<file path="src/rtl/sc_mux21_arbiter.sv">
// -----------------------------------------------------------------------------
// sc_mux21_arbiter
// Round-robin arbiter sharing one 2:1 data mux between two valid/ready/last
// burst requesters, feeding a single registered output stage. Each grant is
// capped at MAX_BURST beats and costs one IDLE arbitration cycle.
//
// Ports
//   SC_MUXARB21_CLOCK_50          in   clock, rising edge
//   SC_MUXARB21_RESET_InLow       in   synchronous active-low reset
//   SC_MUXARB21_req{0,1}Valid_In  in   requester beat valid
//   SC_MUXARB21_req{0,1}Data_InBUS in  requester data
//   SC_MUXARB21_req{0,1}Last_In   in   requester final beat of burst
//   SC_MUXARB21_req{0,1}Ready_Out out  requester beat accepted (combinational)
//   SC_MUXARB21_outValid_Out      out  output beat valid (registered)
//   SC_MUXARB21_outData_OutBUS    out  output data (registered)
//   SC_MUXARB21_outLast_Out       out  output last flag (registered)
//   SC_MUXARB21_outReady_In       in   downstream ready
//   SC_MUXARB21_select_Out        out  mux select, 0 = req0, 1 = req1
//   SC_MUXARB21_busy_Out          out  high while a grant is active
// -----------------------------------------------------------------------------
module sc_mux21_arbiter #(
    parameter int unsigned NUMBER_DATAWIDTH = 8,
    parameter int unsigned MAX_BURST        = 4
) (
    input  logic                        SC_MUXARB21_CLOCK_50,
    input  logic                        SC_MUXARB21_RESET_InLow,
    input  logic                        SC_MUXARB21_req0Valid_In,
    input  logic [NUMBER_DATAWIDTH-1:0] SC_MUXARB21_req0Data_InBUS,
    input  logic                        SC_MUXARB21_req0Last_In,
    output logic                        SC_MUXARB21_req0Ready_Out,
    input  logic                        SC_MUXARB21_req1Valid_In,
    input  logic [NUMBER_DATAWIDTH-1:0] SC_MUXARB21_req1Data_InBUS,
    input  logic                        SC_MUXARB21_req1Last_In,
    output logic                        SC_MUXARB21_req1Ready_Out,
    output logic                        SC_MUXARB21_outValid_Out,
    output logic [NUMBER_DATAWIDTH-1:0] SC_MUXARB21_outData_OutBUS,
    output logic                        SC_MUXARB21_outLast_Out,
    input  logic                        SC_MUXARB21_outReady_In,
    output logic                        SC_MUXARB21_select_Out,
    output logic                        SC_MUXARB21_busy_Out
);

    localparam int unsigned CNT_W = $clog2(MAX_BURST + 1);

    typedef enum logic [1:0] {
        ST_IDLE   = 2'd0,
        ST_GRANT0 = 2'd1,
        ST_GRANT1 = 2'd2
    } state_t;

    // Registered state
    state_t                      r_state;
    logic [CNT_W-1:0]            r_cnt;
    logic                        r_ptr;
    logic                        r_sel;
    logic                        r_out_valid;
    logic [NUMBER_DATAWIDTH-1:0] r_out_data;
    logic                        r_out_last;
    logic                        r_busy;

    // Next-state and combinational signals
    state_t                      w_state_nxt;
    logic [CNT_W-1:0]            w_cnt_nxt;
    logic                        w_ptr_nxt;
    logic                        w_sel_nxt;
    logic                        w_out_valid_nxt;
    logic [NUMBER_DATAWIDTH-1:0] w_out_data_nxt;
    logic                        w_out_last_nxt;
    logic                        w_rdy0;
    logic                        w_rdy1;
    logic                        w_xfer;
    logic                        w_stage_free;
    logic [NUMBER_DATAWIDTH-1:0] w_mux_data;
    logic                        w_mux_last;
    logic [CNT_W-1:0]            w_cnt_inc;
    logic                        w_cap;

    // Shared 2:1 data path, steered by the registered select
    assign w_mux_data   = r_sel ? SC_MUXARB21_req1Data_InBUS : SC_MUXARB21_req0Data_InBUS;
    assign w_mux_last   = r_sel ? SC_MUXARB21_req1Last_In    : SC_MUXARB21_req0Last_In;

    // Output register can take a beat when empty or draining this cycle
    assign w_stage_free = ~r_out_valid | SC_MUXARB21_outReady_In;

    // Counter never exceeds MAX_BURST within a grant, so CNT_W bits suffice
    assign w_cnt_inc    = r_cnt + CNT_W'(1);
    assign w_cap        = (32'(w_cnt_inc) == MAX_BURST);

    // Next-state, handshake and output-stage logic
    always_comb begin
        w_state_nxt     = r_state;
        w_cnt_nxt       = r_cnt;
        w_ptr_nxt       = r_ptr;
        w_sel_nxt       = r_sel;
        w_out_valid_nxt = r_out_valid;
        w_out_data_nxt  = r_out_data;
        w_out_last_nxt  = r_out_last;
        w_rdy0          = 1'b0;
        w_rdy1          = 1'b0;
        w_xfer          = 1'b0;

        case (r_state)
            ST_IDLE: begin
                // Lone requester wins; on contention the pointer decides
                if (SC_MUXARB21_req0Valid_In && (!SC_MUXARB21_req1Valid_In || !r_ptr)) begin
                    w_state_nxt = ST_GRANT0;
                    w_sel_nxt   = 1'b0;
                    w_cnt_nxt   = '0;
                end else if (SC_MUXARB21_req1Valid_In) begin
                    w_state_nxt = ST_GRANT1;
                    w_sel_nxt   = 1'b1;
                    w_cnt_nxt   = '0;
                end
            end
            ST_GRANT0: begin
                w_rdy0 = w_stage_free;
                w_xfer = SC_MUXARB21_req0Valid_In & w_stage_free;
            end
            ST_GRANT1: begin
                w_rdy1 = w_stage_free;
                w_xfer = SC_MUXARB21_req1Valid_In & w_stage_free;
            end
            default: begin
                w_state_nxt = ST_IDLE;
            end
        endcase

        if (w_xfer) begin
            w_out_valid_nxt = 1'b1;
            w_out_data_nxt  = w_mux_data;
            w_out_last_nxt  = w_mux_last;
            w_cnt_nxt       = w_cnt_inc;
            // Grant ends on the burst's last beat or when the cap is hit
            if (w_mux_last || w_cap) begin
                w_state_nxt = ST_IDLE;
                w_cnt_nxt   = '0;
                w_ptr_nxt   = (r_state == ST_GRANT0);
            end
        end else if (r_out_valid && SC_MUXARB21_outReady_In) begin
            w_out_valid_nxt = 1'b0;
        end
    end

    // State and output registers
    always_ff @(posedge SC_MUXARB21_CLOCK_50) begin
        if (!SC_MUXARB21_RESET_InLow) begin
            r_state     <= ST_IDLE;
            r_cnt       <= '0;
            r_ptr       <= 1'b0;
            r_sel       <= 1'b0;
            r_out_valid <= 1'b0;
            r_out_data  <= '0;
            r_out_last  <= 1'b0;
            r_busy      <= 1'b0;
        end else begin
            r_state     <= w_state_nxt;
            r_cnt       <= w_cnt_nxt;
            r_ptr       <= w_ptr_nxt;
            r_sel       <= w_sel_nxt;
            r_out_valid <= w_out_valid_nxt;
            r_out_data  <= w_out_data_nxt;
            r_out_last  <= w_out_last_nxt;
            r_busy      <= (w_state_nxt != ST_IDLE);
        end
    end

    assign SC_MUXARB21_req0Ready_Out  = w_rdy0;
    assign SC_MUXARB21_req1Ready_Out  = w_rdy1;
    assign SC_MUXARB21_outValid_Out   = r_out_valid;
    assign SC_MUXARB21_outData_OutBUS = r_out_data;
    assign SC_MUXARB21_outLast_Out    = r_out_last;
    assign SC_MUXARB21_select_Out     = r_sel;
    assign SC_MUXARB21_busy_Out       = r_busy;

endmodule
</file>
<file path="config.mk">
export PLATFORM = asap7
export DESIGN_NAME = sc_mux21_arbiter
export DESIGN_NICKNAME = d
export VERILOG_FILES = /design/src/rtl/sc_mux21_arbiter.sv
export SDC_FILE = /design/constraint.sdc
export NUM_CORES = 1
export LEC_CHECK = 0
export ABC_AREA = 0
export CORE_MARGIN = 1.5
export CORE_UTILIZATION = 45
export CORNER = TC
export CTS_BUF_LIST = BUFx2_ASAP7_75t_R BUFx4_ASAP7_75t_R BUFx8_ASAP7_75t_R
export CTS_CLUSTER_DIAMETER = 15
export DETAILED_ROUTE_END_ITERATION = 8
export DONT_BUFFER_PORTS = 1
export HOLD_SLACK_MARGIN = 3.0
export PLACE_DENSITY = 0.61
export SLEW_MARGIN = 20
export SYNTH_ARGS = -nofsm -noshare
export SYNTH_HDL_FRONTEND = slang
export SYNTH_SLANG_ARGS = --single-unit
</file>
<file path="constraint.sdc">
# times in ps, capacitances in fF
create_clock -name SC_MUXARB21_CLOCK_50 -period 680 [get_ports SC_MUXARB21_CLOCK_50]
set_input_delay 34 -clock SC_MUXARB21_CLOCK_50 [delete_from_list [all_inputs] [get_ports SC_MUXARB21_CLOCK_50]]
set_output_delay 34 -clock SC_MUXARB21_CLOCK_50 [all_outputs]
set_load 2 [all_outputs]
</file>
# Yosys cells after proc, flatten, opt, wreduce, memory -nomap -nowiden
# Index checks and enable logic that the tools add are counted.
classes:
  mux: 19
  bitwise_logic: 4
  eq_ne: 3
  addsub: 1
  reduce_logical: 16
ops:
  columns: ["operator", "n"]
  rows:
  - ["two-way mux 3 bit", 5]
  - ["two-way mux 2 bit", 4]
  - ["two-way mux 8 bit", 1]
  - ["nonzero test 2 bit", 4]
  - ["two-way mux 1 bit", 7]
  - ["AND reduction 2 bit", 3]
  - ["case mux 2 bit (2 select lines)", 1]
  - ["adder 3 x 1 -> 3 bit, second input constant", 1]
  - ["== test 3 bit, second input constant", 1]
  - ["nonzero test 3 bit", 1]
  - ["AND 1 bit", 2]
  - ["== test 2 x 1 -> 1 bit, second input constant", 1]
  - ["== test 2 bit, second input constant", 1]
  - ["logical AND 1 bit", 2]
  - ["logical NOT 1 bit", 2]
  - ["logical NOT 2 bit", 1]
  - ["logical OR 1 bit", 2]
  - ["case mux 1 bit (2 select lines)", 1]
  - ["OR reduction 2 bit", 1]
  - ["NOT 1 bit", 1]
  - ["OR 1 bit", 1]
word_totals:
  word_cells: 51
  input_bits: 23
  output_inout_bits: 14
  register_bits: 18

# Logic depth before layout (Yosys ltp)
# Gate-level depths: netlist of the first run.
depth:
  word_depth: 8
  ltp_mapped: 6
  mapped_depth_nobuf: 5

# Least setup slack after synthesis of the first run
# OpenSTA, ideal clock, no wires.
synth_timing:
  kind: "register to register"
  from: "reg r_state[0]"
  to: "reg r_ptr"
  synth_period_minus_slack_ps: 225.6
  n_path_buf: 0
  stages_incl_launch_ff: 6
  setup_slack_ps: 454.4
  arrival_time_ps: 207.9
  required_ps: 662.3
  setup_ps: 17.7
  cell_sequence: "DFFHQNx1 -> INVx3 -> AND3x2 -> OA222x2 -> AND3x1 -> OA21x2"
synth_between:
  elab_chain_len: 3
  elab_cells_between_ends: 4
synth_lines:
  columns: ["element", "line", "rtl"]
  rows:
  - ["start: declaration", "52", "state_t r_state;"]
  - ["start signal: assignment", "156", "r_state <= w_state_nxt;"]
  - ["== test 2 bit / == test 2 x 1 -> 1 bit (equally long branches)", "102, 137", null]
  - ["case mux 1 bit (2 select lines)", "102", "case (r_state)"]
  - ["AND reduction 2 bit (no line)", null, null]
  - ["end signal: assignment", "158", "r_ptr <= w_ptr_nxt;"]
  - ["end: declaration", "54", "logic r_ptr;"]
# Parallel ways exist; a longest one is shown, timed or not.
# A chain may end at the register's enable or synchronous reset.

# Final worst setup path of the first run
layout_timing:
  from: "reg r_state[0]"
  to: "reg r_cnt[2]"
layout_between:
  elab_chain_len: 4
  elab_cells_between_ends: 8
layout_lines:
  columns: ["element", "line", "rtl"]
  rows:
  - ["== test 2 bit / == test 2 x 1 -> 1 bit (equally long branches)", "102", null]
  - ["case mux 1 bit (2 select lines)", "102", null]
  - ["nonzero test 3 bit (no line) / nonzero test 2 bit (equally long branches)", null, null]
  - ["AND reduction 2 bit (no line)", null, null]
  - ["end signal: assignment", "157", "r_cnt <= w_cnt_nxt;"]
  - ["end: declaration", "53", "logic [CNT_W-1:0] r_cnt;"]
# Parallel ways exist; a longest one is shown, timed or not.

==> out/qor.yml, run 1 <==
layout:
  area_delta_synth_final_pct: 9.63
  drive_gt1_share_pct: 38.5
  fin_cells: 157
  diodes: 0
  finalNetCount: 141
route:
  viasPerCell: 6.13
  vias: 962
  m4WireLength_um: 26
  route.detailed.drc: 0
  drt-total-wl_um: 277
  wire_per_inst_um: 1.76
  antenna_left: 0
  drt_iter0_drc: 41
  dr.pass1.iters: 3
  route.m3.wl_um: 123
  wl_m2_um: 111
yosys:
  synth_cell_types: 27
  synthArstFlopShare_pct: 0
  synth_fp_nets: 137
  synth.avg_cell_area_um2: 0.122
  synthFlopType: "DFFHQNx1"
  yosys_warnings: 1
  synth_cells: 114
  ys_seq_elements: 18
  syn_area_um2: 13.9
  ys_seq_area_share_pct: 37.7
floorplan:
  die-area_um2: 73.3
  ios: 37
  fp-row-count: 20
  core_um2: 29.7
  die_x_um: 8.56
  die_y_um: 8.56
  initial_core_util_pct: 46.8
clocking:
  clockBufferDepth: 2
  clock_latency_ps: 45
  cts_tree: "done"
  post_cts_resized: 0
  clk_pin_slew_ps: 31
  cts-root-buf: "BUFx2"
  cts.sink_count: 18
  htreeDepth: 1
  numCtsBuffers: 3
sta:
  period_share_pct: 40.6
  fin_crit_ps: 276
  maxSlewViolCount: 0
  setup_viol: 0
  grt_setup_unrepaired: "no"
  hold_viol: 0
  clock.fmax_ghz: 3.63
  fin_skew_ps: 3.38
  tightest_slew_ps: 162
  setup_ws_ps: 404
  slew_headroom_pct: 49.3
  tns_ps: 0
setup_path:
  worstSetupPathType: "reg -> reg"
  r2r-start: "r_state[0]"
  crit_chain: "INVx3, AND3x2, OAI21x1, AO22x1, AND3x1"
  r2r_setup_slack_ps: 404
  timing.rr.end: "r_cnt[2]"
  startpoint_type: "register"
  arrival_ps: 312
  critPathCaptureType: "register"
  required_ps: 717
  crit_fanout: 21
  cp_slowest_stage_delay_ps: 82
  slowest_stage: "DFFHQNx1"
  worstRegToRegCells: 5
placement:
  dp_slack_ps: 402
  dp_cells: 149
  place.gp.congestion: 0.488
  portBuffers: 0
  place.detailed.hpwl_um: 215
grt:
  grt_pass1_wl_um: 442
  grt_start_max_net_pins: 22
  grt_overflow: 0
  grt_use_total_pct: 4.56
  grt_pass1_vias: 938
pwr:
  ir_drop_mv: 2.09
  p_per_area_nw_per_um2: 4910
  total_power_uw: 74.9
  leakagePower_uw: 0.0123
min_path:
  hold_end: "r_state[1]"
  hold_class: "in -> reg"
  min_from: "SC_MUXARB21_req1Valid_In"
  worstHoldPathCells: 2
flow_run:
  maxCapViolCount: 0
outcome:
  status: "completed"
[registers in the layout (all words and copies together) (netlist names)]
register and cells:
SC_MUXARB21_select_Out 1, r_cnt 3, SC_MUXARB21_outLast_Out 1, r_ptr 1, r_state 2, SC_MUXARB21_outValid_Out 1, SC_MUXARB21_outData_OutBUS 8, SC_MUXARB21_busy_Out 1
[per-layer routing]
layer / global-route usage, % / vias up / part of all wire (%)
M1: - / 388 / -
M2: 9.67 / 494 / 40
M3: 8.00 / 59 / 44
M4: 2.60 / 21 / 9.4
M5: 2.25 / 0 / 5.8
M6: 0 / 0 / 0
M7: 0 / - / 0
[where the power goes]
part | leakage, µW | total [µW] | switching (µW) | internal [µW]
Sequential | 0.00402 | 37.8 | 2.73 | 35.1
Combinational | 0.00784 | 17.8 | 8.86 | 8.93
Clock | 0.000443 | 19.3 | 9.80 | 9.47
[placed cells by master (no fill, tap or decap), drive strengths merged]
cell,count
AND2,10
AND3,9
AND4,3
AO21,10
AO22,1
AOI21,1
AOI211,1
AOI221,1
BUF,8
DFFHQN,18
INV,21
NAND2,9
NOR2,3
OA21,3
OA211,11
OA222,1
OAI21,2
OR2,3
OR3,1
OR4,1
[cell families (layout without fill, tap and decap cells)]
kind of cell | count (synthesis) | in the layout | synth area share (%)
AO/OA/AOI/OAI | 31 | 31 | 25.1
buffers and inverters | 26 | 29 | 10.7
flip-flops | 18 | 18 | 37.7
AND/OR/NAND/NOR | 39 | 39 | 26.5
[critical path: cells and delay by family, from the launching register on]
kind	cells	cell delay [ps]
buf+inv	1	17
flops	1	82
compound gates	2	119
simple gates	2	48
[area by class of cell]
type	instances	area, µm²
Tap cell	40	1.17
Clock buffer	4	0.394
Sequential cell	18	5.25
Inverter	21	0.977
Timing Repair Buffer	4	0.292
Multi-Input combinational cell	70	7.19
Fill cell	185	14.5
[worst max path at each step]
stage | startpoint | to | slack, ps | cells past startpoint
3_5_place_dp | r_state[0] | r_cnt[2] | 402 | 5
2_1_floorplan | r_state[0] | r_ptr | 454 | 5
4_1_cts | r_state[0] | r_cnt[2] | 403 | 5
3_3_place_gp | r_state[0] | r_cnt[2] | 406 | 5
5_1_grt | r_state[0] | r_cnt[1] | 392 | 5
6_report | r_state[0] | r_cnt[2] | 404 | 5
[stage by stage]
step | util (%) | hold WS [ps] | area [µm²]
finish | 51.3 | 6.32 | 15.3
global route | 51.3 | 4.18 | 15.3
CTS | 51.1 | 3.55 | 15.2
detailed placement | 49.0 | 38.6 | 14.6
global placement | 49.0 | 38.2 | 14.6
floorplan | - | 48.6 | 13.9
[synthesized netlist by cell type, drive strengths merged (2+ instances only)]
| master | instances | share of area (%) |
|---|---|---|
| DFFHQN | 18 | 38 |
| AND4 | 3 | 2.2 |
| AND3 | 9 | 6.1 |
| AO21 | 10 | 6.3 |
| OR2 | 3 | 2.1 |
| OA211 | 11 | 9.2 |
| BUF | 5 | 3.7 |
| OAI21 | 2 | 1.7 |
| NAND2 | 9 | 5.7 |
| OA21 | 3 | 2.2 |
| INV | 21 | 7.0 |
| AND2 | 10 | 6.7 |
| NOR2 | 3 | 2.3 |
[what timing repair did]
| action | 4_1_cts | 5_1_grt |
|---|---|---|
| setup buffers | 0 | 0 |
| hold buffers | 3 | 1 |
| hold endpoints to repair | 6 | 9 |
No activity file was read; power rests on OpenSTA's default activity.
==> run 2, diff against run 1 <==
Settings changed: ABC_AREA 0 to 1, PLACE_DENSITY 0.61 to 0.63.
Clock period 680 ps to 220 ps, I/O delays scaled along.
==> out/qor.yml, run 2 <==
sta:
  fin_crit_ps: 228
  grt_setup_unrepaired: "yes"
  maxSlewViolCount: 0
  clock.fmax_ghz: 4.39
  setup_ws_ps: -7.57
  fin_skew_ps: 3.21
  slew_headroom_pct: 77.8
  setup_viol: 11
  hold_viol: 14
  period_share_pct: 103
  worst_hold_slack_ps: -38.7
  tightest_slew_ps: 70.9
  tns_ps: -49.4
setup_path:
  cp_slowest_stage_delay_ps: 73
  path_delay_family: "simple AND/OR/NAND/NOR gates"
  crit_fanout: 5
  required_ps: 255
  critPathCaptureType: "register"
  startpoint_type: "register"
  slowest_stage: "DFFHQNx2"
  worstSetupPathType: "reg -> reg"
  crit_buf_inv: 1
  arrival_ps: 262
  crit_chain: "BUFx3, NOR2x1, NAND3x1, AO21x1, AND3x2"
yosys:
  synthTopCellsByArea: "DFFHQNx1 (31%), AO21x1 (9.4%), NAND2x1 (6.8%)"
  synthTopCellsByCount: "INVx1 (19), AO21x1 (18), DFFHQNx1 (18)"
  synth_top_area_share_pct: 31.4
  synth_xor_xnor_area_share_pct: 0.960
  synth_fp_nets: 159
  synth.avg_cell_area_um2: 0.123
  synth-simple-area-share_pct: 37.9
  syn_area_um2: 16.7
  synthAdderAreaFrac_pct: 0
  ys_seq_elements: 18
  synth_cell_types: 27
  yosys_warnings: 1
  synth_compound_area_share_pct: 19.5
  ys_seq_area_share_pct: 31.4
  yosysMostFrequentCell: "INVx1"
  yosysTopAreaCell: "DFFHQNx1"
  synth_cells: 136
  synthArstFlopShare_pct: 0
  synth_comb_area_leader: "simple AND/OR/NAND/NOR gates"
  synthFlopType: "DFFHQNx1"
layout:
  mostFrequentLayoutCells: "INVx1 (19), AO21x1 (18), DFFHQNx1 (16)"
  diodes: 0
  finalNetCount: 183
  drive_gt1_share_pct: 39.6
  fin_util_pct: 55.4
  layout_commonest_cell: "INVx1"
  largest_reg_flops: 8
  area_delta_synth_final_pct: 19.0
clocking:
  clk_pin_slew_ps: 32
  cts_hold_buf: 8
  clockBufferDepth: 2
  htreeDepth: 1
  cts-root-buf: "BUFx2"
  cts_tree: "done"
  post_cts_resized: 0
  cts.sink_count: 18
  numCtsBuffers: 3
  clock_latency_ps: 45
route:
  dr.pass1.iters: 2
  antenna_left: 0
  vias: 1167
  viasPerCell: 5.75
  wire_per_inst_um: 1.65
  route.detailed.drc: 0
  drt_iter0_drc: 13
  drt-total-wl_um: 335
pwr:
  total_power_uw: 267
  ir_drop_mv: 3.71
  leakagePower_uw: 0.0171
  p_per_area_nw_per_um2: 13400
floorplan:
  die_y_um: 9.09
  fp-row-count: 22
  initial_core_util_pct: 46.5
  die_x_um: 9.09
  die-area_um2: 82.7
  core_um2: 35.9
  ios: 37
placement:
  dp_slack_ps: -5.48
  portBuffers: 0
  place.gp.congestion: 0.484
  place.detailed.hpwl_um: 257
flow_run:
  maxCapViolCount: 0
grt:
  grt_use_total_pct: 5.11
  grt_overflow: 0
  grt_pass1_wl_um: 514
  grt_start_max_net_pins: 15
  grt_pass1_vias: 1160
outcome:
  failed_checks: "hold timing, setup timing"
  status: "finished, violations left"
min_path:
  hold_class: "in -> reg"
==> run 2: logic make-up after synthesis <==
family	Yosys count
buf+inv	28
xor+xnor	1
compound gates	32
simple gates	57
flops	18
==> run 2: metrics by stage <==
step           std cells  instance area, µm²  hold WS, ps
6_report             203                19.9        -38.7
5_1_grt              203                19.9        -41.3
4_1_cts              201                19.6        -40.3
3_5_place_dp         189                18.7         14.0
3_3_place_gp         189                18.7         13.6
2_1_floorplan        136                16.7         37.8
==> run 2: cell type report <==
| class | instances | area, µm² |
|---|---|---|
| clock buffer | 4 | 0.394 |
| timing repair buffer | 23 | 1.90 |
| sequential | 18 | 5.28 |
| tap | 44 | 1.28 |
| multi-input combinational | 91 | 9.91 |
| inverter | 23 | 1.12 |
| fill | 205 | 16.0 |
==> run 2: path summary, 6_finish.rpt <==
check | startpoint | endpoint | slack [ps] | cells past startpoint
worst max-delay path | r_state[1] | SC_MUXARB21_outData_OutBUS[1] | -8 | 5
worst min-delay path | SC_MUXARB21_RESET_InLow | r_ptr | -39 | 2
worst max register to register | r_state[1] | SC_MUXARB21_outData_OutBUS[1] | -8 | 5
worst min register to register | SC_MUXARB21_outLast_Out | SC_MUXARB21_outLast_Out | 61 | 1
==> run 2: power breakdown <==
group,internal (µW),total [µW],switching [µW]
Clock,29.3,60.2,30.9
Combinational,40.2,87.4,47.2
Sequential,111,119,7.96
Total,181,267,86.1
==> run 2: worst reg2reg max path: stages, from the launching register on <==
cell	delay [ps]
DFFHQNx2	73
BUFx3	27
NOR2x1	26
NAND3x1	39
AO21x1	26
AND3x2	27
==> run 2: per-layer routing <==
metal	GRT usage (%)	share of wire [%]	vias to the layer above	routed length, µm
M7	0	0	-	0
M6	0	0	0	0
M5	2.72	7.5	0	25
M4	2.67	10	30	34
M3	9.67	46	68	155
M2	10.1	36	596	119
M1	-	-	473	-
==> run 2: timing repair <==
item / 4_1_cts / 5_1_grt
setup buffers: 0 / 1
setup endpoints to repair: 10 / 18
gates cloned: 0 / 1
endpoints found under the hold margin: 18 / 14
pin swaps: 2 / 1
